### src/rtl/uart_pin_host.sv
// -----------------------------------------------------------------------------
// uart_pin_host
//
// Host-side initiator for the UART wrapper pin interface. It turns a
// valid/ready command stream into cycle-exact pin sequences on
// control_o = {ren_wen[1:0], rate_sel[2:0]} and the 8-bit data pad. Read bytes
// come back on a valid/ready response channel.
//
// Commands (cmd_op):
//   00 set-rate : rate_sel <= cmd_data[2:0] (code 000 is rejected with err)
//   01 write    : one DRIVE cycle, ren_wen=01, pad driven with cmd_data
//                 (byte 0x00 is rejected with err; the wrapper ignores it)
//   10 read     : one DRIVE cycle, ren_wen=10, pad released, then
//                 RD_SAMPLE_DELAY wait cycles; data_i captured on the last one
//   11 clear    : one DRIVE cycle, ren_wen=11, pad driven with 0xFF
// Every pin operation is followed by GAP_CYCLES idle cycles with the bus
// released. Reads then hold rsp_valid/rsp_data until rsp_ready.
//
// Ports:
//   clk, nReset           clock, asynchronous active-low reset
//   cmd_valid/ready/op/data  command channel (cmd_ready high only in IDLE)
//   rsp_valid/ready/data  read response channel
//   err                   one-cycle pulse on a rejected command
//   busy                  high whenever the FSM is not in IDLE
//   control_o             {ren_wen, rate_sel} to the wrapper
//   data_o, data_oe       pad output value and output enable
//   data_i                pad input value
//
// Optional feature macro: UART_HOST_RXPOLL_EN
//   When defined, the block issues an autonomous read after POLL_INTERVAL
//   idle cycles with no cmd_valid. Nonzero bytes are returned as responses,
//   zero bytes are silently dropped.
//
// All outputs are registered.
// -----------------------------------------------------------------------------
module uart_pin_host #(
  parameter logic [2:0] RATE_DEFAULT    = 3'b001,
  parameter int         GAP_CYCLES      = 2,
  parameter int         RD_SAMPLE_DELAY = 1,
  parameter int         POLL_INTERVAL   = 1024
) (
  input  logic       clk,
  input  logic       nReset,
  input  logic       cmd_valid,
  output logic       cmd_ready,
  input  logic [1:0] cmd_op,
  input  logic [7:0] cmd_data,
  output logic       rsp_valid,
  input  logic       rsp_ready,
  output logic [7:0] rsp_data,
  output logic       err,
  output logic       busy,
  output logic [4:0] control_o,
  output logic [7:0] data_o,
  output logic       data_oe,
  input  logic [7:0] data_i
);

  localparam int MAX_AB  = (GAP_CYCLES > RD_SAMPLE_DELAY) ? GAP_CYCLES : RD_SAMPLE_DELAY;
  localparam int MAX_CNT = (MAX_AB > POLL_INTERVAL) ? MAX_AB : POLL_INTERVAL;
  localparam int CNT_W   = $clog2(MAX_CNT + 1);

  localparam logic [CNT_W-1:0] GAP_LAST = CNT_W'(GAP_CYCLES - 1);
  localparam logic [CNT_W-1:0] RD_LAST  = CNT_W'(RD_SAMPLE_DELAY - 1);

  localparam logic [1:0] OP_RATE  = 2'b00;
  localparam logic [1:0] OP_WRITE = 2'b01;
  localparam logic [1:0] OP_READ  = 2'b10;
  localparam logic [1:0] OP_CLEAR = 2'b11;

  localparam logic [1:0] RW_IDLE  = 2'b00;
  localparam logic [1:0] RW_WRITE = 2'b01;
  localparam logic [1:0] RW_READ  = 2'b10;
  localparam logic [1:0] RW_CLEAR = 2'b11;

  typedef enum logic [2:0] {
    S_IDLE,
    S_DRIVE,
    S_RDWAIT,
    S_GAP,
    S_RESP
  } state_t;

  state_t           r_state;
  logic [2:0]       r_rate;
  logic [1:0]       r_renwen;
  logic [7:0]       r_data_o;
  logic             r_oe;
  logic             r_rsp_valid;
  logic [7:0]       r_rsp_data;
  logic             r_err;
  logic             r_busy;
  logic             r_cmd_ready;
  logic [CNT_W-1:0] r_cnt;
  logic             r_is_read;

  logic             w_accept;
  logic             w_drop;

  // Counters never wrap: once all ones they hold.
  function automatic logic [CNT_W-1:0] sat_inc(input logic [CNT_W-1:0] v);
    return (v == {CNT_W{1'b1}}) ? v : v + CNT_W'(1);
  endfunction

  assign w_accept = cmd_valid & r_cmd_ready;

`ifdef UART_HOST_RXPOLL_EN
  localparam logic [CNT_W-1:0] POLL_LAST = CNT_W'(POLL_INTERVAL - 1);

  logic             r_poll;
  logic [CNT_W-1:0] r_idle_cnt;

  // An autonomous read that returned an empty FIFO (0x00) produces no response.
  assign w_drop = r_poll & (r_rsp_data == 8'h00);
`else
  assign w_drop = 1'b0;
`endif

  always_ff @(posedge clk or negedge nReset) begin
    if (!nReset) begin
      r_state     <= S_IDLE;
      r_rate      <= RATE_DEFAULT;
      r_renwen    <= RW_IDLE;
      r_data_o    <= 8'h00;
      r_oe        <= 1'b0;
      r_rsp_valid <= 1'b0;
      r_rsp_data  <= 8'h00;
      r_err       <= 1'b0;
      r_busy      <= 1'b0;
      r_cmd_ready <= 1'b1;
      r_cnt       <= '0;
      r_is_read   <= 1'b0;
`ifdef UART_HOST_RXPOLL_EN
      r_poll      <= 1'b0;
      r_idle_cnt  <= '0;
`endif
    end else begin
      r_err <= 1'b0;
      case (r_state)
        S_IDLE: begin
          r_cnt <= '0;
          if (w_accept) begin
`ifdef UART_HOST_RXPOLL_EN
            r_idle_cnt <= '0;
            r_poll     <= 1'b0;
`endif
            case (cmd_op)
              OP_RATE: begin
                // Rate 000 would stop the wrapper's baud generator.
                if (cmd_data[2:0] == 3'b000) begin
                  r_err <= 1'b1;
                end else begin
                  r_rate <= cmd_data[2:0];
                end
              end
              OP_WRITE: begin
                if (cmd_data == 8'h00) begin
                  r_err <= 1'b1;
                end else begin
                  r_state     <= S_DRIVE;
                  r_cmd_ready <= 1'b0;
                  r_busy      <= 1'b1;
                  r_renwen    <= RW_WRITE;
                  r_data_o    <= cmd_data;
                  r_oe        <= 1'b1;
                  r_is_read   <= 1'b0;
                end
              end
              OP_READ: begin
                // Pad released; the wrapper pulls the bus low during the strobe.
                r_state     <= S_DRIVE;
                r_cmd_ready <= 1'b0;
                r_busy      <= 1'b1;
                r_renwen    <= RW_READ;
                r_data_o    <= 8'h00;
                r_oe        <= 1'b0;
                r_is_read   <= 1'b1;
              end
              OP_CLEAR: begin
                r_state     <= S_DRIVE;
                r_cmd_ready <= 1'b0;
                r_busy      <= 1'b1;
                r_renwen    <= RW_CLEAR;
                r_data_o    <= 8'hFF;
                r_oe        <= 1'b1;
                r_is_read   <= 1'b0;
              end
              default: ;
            endcase
          end
`ifdef UART_HOST_RXPOLL_EN
          // A real command on the launch cycle takes priority (branch above).
          else if (r_idle_cnt >= POLL_LAST) begin
            r_idle_cnt  <= '0;
            r_poll      <= 1'b1;
            r_state     <= S_DRIVE;
            r_cmd_ready <= 1'b0;
            r_busy      <= 1'b1;
            r_renwen    <= RW_READ;
            r_data_o    <= 8'h00;
            r_oe        <= 1'b0;
            r_is_read   <= 1'b1;
          end else begin
            r_idle_cnt <= sat_inc(r_idle_cnt);
          end
`endif
        end

        // The wrapper acts once per cycle while ren_wen is held, so the
        // strobe is always exactly one cycle.
        S_DRIVE: begin
          r_renwen <= RW_IDLE;
          r_data_o <= 8'h00;
          r_oe     <= 1'b0;
          r_cnt    <= '0;
          r_state  <= r_is_read ? S_RDWAIT : S_GAP;
        end

        S_RDWAIT: begin
          if (r_cnt == RD_LAST) begin
            r_rsp_data <= data_i;
            r_cnt      <= '0;
            r_state    <= S_GAP;
          end else begin
            r_cnt <= sat_inc(r_cnt);
          end
        end

        S_GAP: begin
          if (r_cnt == GAP_LAST) begin
            r_cnt <= '0;
            if (r_is_read && !w_drop) begin
              r_state     <= S_RESP;
              r_rsp_valid <= 1'b1;
            end else begin
              r_state     <= S_IDLE;
              r_cmd_ready <= 1'b1;
              r_busy      <= 1'b0;
            end
          end else begin
            r_cnt <= sat_inc(r_cnt);
          end
        end

        S_RESP: begin
          if (rsp_ready) begin
            r_rsp_valid <= 1'b0;
            r_state     <= S_IDLE;
            r_cmd_ready <= 1'b1;
            r_busy      <= 1'b0;
          end
        end

        default: begin
          r_state     <= S_IDLE;
          r_renwen    <= RW_IDLE;
          r_oe        <= 1'b0;
          r_rsp_valid <= 1'b0;
          r_cmd_ready <= 1'b1;
          r_busy      <= 1'b0;
        end
      endcase
    end
  end

  assign cmd_ready = r_cmd_ready;
  assign rsp_valid = r_rsp_valid;
  assign rsp_data  = r_rsp_data;
  assign err       = r_err;
  assign busy      = r_busy;
  assign control_o = {r_renwen, r_rate};
  assign data_o    = r_data_o;
  assign data_oe   = r_oe;

endmodule

### config.mk
export PLATFORM = ihp-sg13g2
export DESIGN_NAME = uart_pin_host
export DESIGN_NICKNAME = d
export VERILOG_FILES = /design/src/rtl/uart_pin_host.sv
export SDC_FILE = /design/constraint.sdc
export NUM_CORES = 1
export LEC_CHECK = 0
export ABC_AREA = 1
export BUFFER_PORTS_ARGS = -buffer_cell sg13g2_buf_2
export CELL_PAD_IN_SITES_DETAIL_PLACEMENT = 0
export CELL_PAD_IN_SITES_GLOBAL_PLACEMENT = 1
export CORE_AREA = 20 20 110 113
export CTS_BUF_LIST = sg13g2_buf_8
export DETAILED_ROUTE_END_ITERATION = 6
export DIE_AREA = 0 0 130 133
export PLACE_DENSITY_LB_ADDON = 0.1
export SYNTH_ARGS = -nofsm -noshare
export SYNTH_HDL_FRONTEND = slang
export SYNTH_SLANG_ARGS = --single-unit
### constraint.sdc
create_clock -name clk -period 2.2 [get_ports clk]
set_clock_uncertainty 0.1 [all_clocks]
set_input_delay 0.22 -clock clk [delete_from_list [all_inputs] [get_ports clk]]
set_output_delay 0.22 -clock clk [all_outputs]
set_load 0.01 [all_outputs]
==> flow_summary.toml, run 1 <==
[status]
status = "completed"

[logic_synthesis]
synth_cells = 244
synthMuxAreaShare_pct = 5.38
synth_xor_area_share_pct = 1.96
synth_top_area_share_pct = 52.8
ys_warn_count = 1
yosysSeqAreaShare_pct = 52.8
synth_compound_area_share_pct = 7.44
synthTopCellsByArea = "dfrbpq_1 (53%), nand2_1 (13%), mux2_1 (5.4%)"
ys_ff_latch = 40
syn_nets = 266
yosys.area_share.simple_pct = 26.3
synth.avg_cell_area_um2 = 15.2
yosys.area.top_type = "dfrbpq_1"
netlist_area_mm2 = 0.00371
ys_types = 21
synth_comb_area_leader = "simple AND/OR/NAND/NOR gates"

[pwr]
pwr-share-comb_pct = 29.3
leakage_nw = 233
p_sw_mw = 0.718
p_int_mw = 2.01
clkPwrFrac_pct = 17.6
swShare_pct = 26.3
p_seq_share_pct = 53.1
peakVddDrop_v = 0.00374
power.density_mw_per_mm2 = 623

[finish]
area_growth_pct = 18.2
fin_util_pct = 56.1
multi_input_area_mm2 = 0.00152
nNetsFinal = 331
fill_cells = 462
final_common_cell = "nand2_1"
final_cell_mix = "nand2_1 (67), buf_2 (47), dfrbpq_1 (40)"
antenna_cells = 0
drive_gt1_share_pct = 19.9
seq_area_mm2 = 0.00196

[place]
place_congestion = 0.529
dp_hpwl_um = 5370
io_buffer_count = 47

[sta]
final_hold_viol_count = 0
drv_fanout = 0
drv_slew = 0
fin_tns_setup_ns = 0
post-route-period-util_pct = 74.4
slew-limit-headroom_pct = 89.2
fmax_mhz = 611
rsz0062_at_grt = "no"
setup_viol = 0
tightestPinTransition_ns = 0.272
fin_crit_ns = 1.64

[routing]
antenna_left = 0
drcViolationCount = 0
vias = 1663
via_per_inst = 5.42
metal4_length_um = 49
wl_um = 6740
wl_metal2_um = 3760
drt-initial-drc-count = 73
top_layer_used = "Metal4"
dr.pass1.iters = 4
wl_per_cell_um = 21.9
route.metal3.wl_um = 2930

[clock_network]
clockBufferDepth = 2
clock_latency_ns = 0.17
cts_tree = "done"
clk_pin_slew_ns = 0.03
clkSinkCount = 40
hold_buffers = 0
htreeDepth = 3
cts_setup_buffers = 0
cts_inserted_buffers = 9
cts_root_buf = "buf_8"
cts_resized = 0

[setup_path]
r2r_cells = 9
worstPathRequired_ns = 2.15
rrSetupSlack_ns = 0.56
startpoint = "r_cnt[1]"
critPathCapture = "r_cnt[5]"
critPathArrivalTime_ns = 1.59
cp_max_fo = 6
r2r-end = "r_cnt[5]"
worstSetupStartpointType = "register"
crit_path_end_kind = "register"
reg2reg_from = "r_cnt[1]"
worstSetupPathType = "register to register"

[die]
dieArea_mm2 = 0.0173
start_util_pct = 47.5
row_count = 23
pin_count = 48
core_mm2 = 0.00780
die_w_um = 130
die_height_um = 133
nWellTaps = 0

[global_route]
grt_pass1_vias = 1795
grt_pass1_wl_um = 10800
antenna_found_initial = 0
grt_max_degree = 9
grt.total_usage_pct = 5.69
grt_overflow = 0

[run]
maxCapViolCount = 0

[worst_hold_path]
hp-class = "primary input to register"
cells in the mapped netlist (all sizes together):
master   n
nand2   68
dfrbpq  40
inv     32
o21ai   20
nor2    19
nand2b  12
mux2    11
a21oi    9
nand3    9
nor3     8
buf      5
xnor2    5
nand3b   2
nor2b    2
a21o     1
nand4    1
logic make-up after synthesis:
| group | after synthesis |
|---|---|
| simple gates | 121 |
| flops | 40 |
| buf+inv | 37 |
| compound gates | 30 |
| mux | 11 |
| xor+xnor | 5 |
critical path: stages (launching register included):
cell and delay, ns:
dfrbpq_1 0.22, nand2_2 0.11, nor3_2 0.14, nand3_1 0.21, nor3_2 0.15, nand4_1 0.27
buf_1 0.19, nand2_1 0.05, nand2_1 0.05, nand2_1 0.03
metal layers:
layer	up-vias	track usage [%]
Metal5	-	0
Metal4	0	0
Metal1	932	-
Metal3	16	9.16
Metal2	715	14.3
how the worst min path moves through the flow:
stage | startpoint | to | slack [ns] | cells after the start
after floorplan | r_cnt[2] | r_cnt[2] | 0.17 | 2
after detailed placement | r_cnt[2] | r_cnt[2] | 0.18 | 2
final | cmd_data[0] | r_rate[0] | 0.11 | 2
after global placement | cmd_ready | cmd_ready | 0.18 | 2
after global routing | cmd_data[0] | r_rate[0] | 0.10 | 2
after CTS | cmd_data[0] | r_rate[0] | 0.10 | 2
cell type report:
type / count / area share, %
Clock buffer: 9 / 4.84
Inverter: 32 / 3.98
Multi-Input combinational cell: 167 / 34.7
Sequential cell: 40 / 44.7
Timing Repair Buffer: 59 / 11.7
stage by stage:
step           cell area (um^2)  hold slack (ns)  total power [mW]  setup WS [ns]  std cells
6_report                   4380            0.109              2.73          0.562        307
5_1_grt                    4380            0.103              2.91          0.416        307
4_1_cts                    4380            0.102              2.76          0.575        307
3_5_place_dp               4170            0.178              2.28          0.574        298
3_3_place_gp               4170            0.178              2.27          0.581        298
2_1_floorplan              3710            0.166              1.96          0.930        244
sequential cells by signal, indices dropped and copies added, names as in the netlist, 3 cells and up:
| name | count |
|---|---|
| rsp_data | 8 |
| r_state | 3 |
| data_o | 8 |
| r_rate | 3 |
| r_cnt | 11 |
power groups by stage:
stage          clock network, mW  registers [mW]  logic, mW
2_1_floorplan                  0            1.47      0.492
3_3_place_gp                   0            1.46      0.811
3_5_place_dp                   0            1.45      0.825
4_1_cts                    0.490            1.45      0.821
5_1_grt                    0.519            1.47      0.917
6_report                   0.480            1.45      0.801
Note: power is estimated with default switching activity, not from simulation.
==> run 2, diff against run 1 <==
--- a/config.mk
+++ b/config.mk
@@ -9,10 +9,10 @@
 export BUFFER_PORTS_ARGS = -buffer_cell sg13g2_buf_2
 export CELL_PAD_IN_SITES_DETAIL_PLACEMENT = 0
 export CELL_PAD_IN_SITES_GLOBAL_PLACEMENT = 1
-export CORE_AREA = 20 20 110 113
+export CORE_AREA = 20 20 119 122
 export CTS_BUF_LIST = sg13g2_buf_8
 export DETAILED_ROUTE_END_ITERATION = 6
-export DIE_AREA = 0 0 130 133
+export DIE_AREA = 0 0 139 142
 export PLACE_DENSITY_LB_ADDON = 0.1
 export SYNTH_ARGS = -nofsm -noshare
 export SYNTH_HDL_FRONTEND = slang
==> constraint.sdc (replaced) <==
create_clock -name clk -period 1.35 [get_ports clk]
set_clock_uncertainty 0.1 [all_clocks]
set_input_delay 0.135 -clock clk [delete_from_list [all_inputs] [get_ports clk]]
set_output_delay 0.135 -clock clk [all_outputs]
set_load 0.01 [all_outputs]
==> run 2 against run 1 <==
Against the previous run:
- sequential power up 62%
- non-clock buffer count rose by 12
- worst setup slack worse by 0.45 ns
- total power up 67%
- maximum frequency rose by 32%
- combinational power grew 76%
- critical path depth did not move
- clock-buffer cell count unchanged
- final cell count grew 3.9%
- register-to-register slack worse by 0.45 ns
- final area up 3.3%
- critical path type unchanged
- critical endpoint is now rsp_data[5]
==> flow_summary.toml, run 2 (same netlist as run 1, synthesis figures left out) <==
[finish]
final_cell_mix = "nand2_1 (65), buf_2 (50), dfrbpq_1 (40)"
drive_gt1_share_pct = 23.2
largest_reg_flops = 11
antenna_cells = 0
nNetsFinal = 343
area_growth_pct = 22.1
final_common_cell = "nand2_1"
top_register = "r_cnt"
fill_cells = 606
instances_no_fill = 319

[global_route]
grt_pass1_wl_um = 11100
grt_max_degree = 9
grt.total_usage_pct = 5.16
antenna_found_initial = 0
grt_overflow = 0
grt_pass1_vias = 1809

[die]
core_mm2 = 0.00967
row_count = 26
pin_count = 48
die_w_um = 139
nWellTaps = 0
dieArea_mm2 = 0.0197
die_height_um = 142
start_util_pct = 38.3

[setup_path]
worstSetupPathType = "register to register"
worstPathRequired_ns = 1.30
critPathArrivalTime_ns = 1.19
worstSetupStartpointType = "register"
cp_max_fo = 8
slowest_stage = "dfrbpq_1"
crit_family = "simple AND/OR/NAND/NOR gates"
max_stage_delay_ns = 0.20
worst-path-buf-inv = 3
crit_path_end_kind = "register"
worstPathCellList = "inv_1 > nand3_1 > nor2_1 > nand2b_1 > nor2_1 > inv_1 > nor2_2 > buf_8 > mux2_1"

[place]
place_congestion = 0.499
placed_cells = 309
dp_hpwl_um = 5670
io_buffer_count = 47

[routing]
via_per_inst = 5.29
route.metal3.wl_um = 3040
wl_metal2_um = 3990
drt-initial-drc-count = 43
vias = 1687
wl_um = 7070
drcViolationCount = 0
wl_per_cell_um = 22.2
antenna_left = 0
metal4_length_um = 38
dr.pass1.iters = 4

[worst_hold_path]
hp-class = "primary input to register"

[sta]
fmax_mhz = 806
rsz0062_at_grt = "no"
slew-limit-headroom_pct = 90.5
final_hold_viol_count = 0
fin_tns_setup_ns = 0
tightestPinTransition_ns = 0.237
drv_fanout = 0
fin_crit_ns = 1.24
setup_viol = 0
drv_slew = 0
post-route-period-util_pct = 92.0

[run]
maxCapViolCount = 0

[pwr]
peakVddDrop_v = 0.0107
power.density_mw_per_mm2 = 1010
leakage_nw = 341

[clock_network]
hold_buffers = 0
cts_inserted_buffers = 9
htreeDepth = 3
clkSinkCount = 40
cts_root_buf = "buf_8"
clock_latency_ns = 0.17
clockBufferDepth = 2
clk_pin_slew_ns = 0.03
cts_tree = "done"

[status]
status = "completed"
-- run 2: area by class of cell --
type | count | area, um^2 | share of cell area [%]
Multi-Input combinational cell | 167 | 1550 | 34.2
Sequential cell | 40 | 1960 | 43.3
Clock buffer | 9 | 212 | 4.69
Inverter | 32 | 178 | 3.93
Timing Repair Buffer | 71 | 630 | 13.9
-- run 2: per-stage QoR --
stage	setup slack (ns)	power, mW	util, %	instance area, um^2	hold WS, ns
floorplan	0.0799	3.20	-	3710	0.116
global placement	0.0340	3.76	44.1	4270	0.178
detailed placement	0.0568	3.76	44.1	4270	0.181
CTS	0.0468	4.58	46.3	4480	0.0132
global route	0.00479	4.84	46.8	4530	0.0216
finish	0.109	4.55	46.8	4530	0.0206
-- run 2: path summary, 6_finish.rpt --
| check | from | to | slack [ns] | depth (start not counted) |
|---|---|---|---|---|
| worst max-delay path | r_cnt[7] | rsp_data[5] | 0.11 | 9 |
| max in group asynchronous | nReset | r_cnt[10] | 0.67 | 3 |
| worst min register to register | busy | busy | 0.18 | 2 |
| worst max register to register | r_cnt[7] | rsp_data[5] | 0.11 | 9 |
| min in group asynchronous | nReset | data_o[3] | 0.09 | 1 |
| worst min-delay path | cmd_data[0] | r_rate[0] | 0.02 | 2 |
-- run 2: routing by layer --
layer,track usage [%],share of wire [%],vias up
Metal4,0,0.54,0
Metal1,-,-,956
Metal5,0,0,-
Metal2,13.3,56,722
Metal3,8.04,43,9
-- run 2: power by group --
group | total [mW] | internal [mW] | switching (mW)
combinational | 1.41 | 0.651 | 0.758
sequential | 2.35 | 2.20 | 0.147
clock | 0.796 | 0.489 | 0.307
total | 4.55 | 3.34 | 1.21
-- run 2: what timing repair did --
action / in CTS / in global routing
setup buffers: 0 / 1
gates resized for setup: 0 / 11
endpoints found under the setup margin: 0 / 23
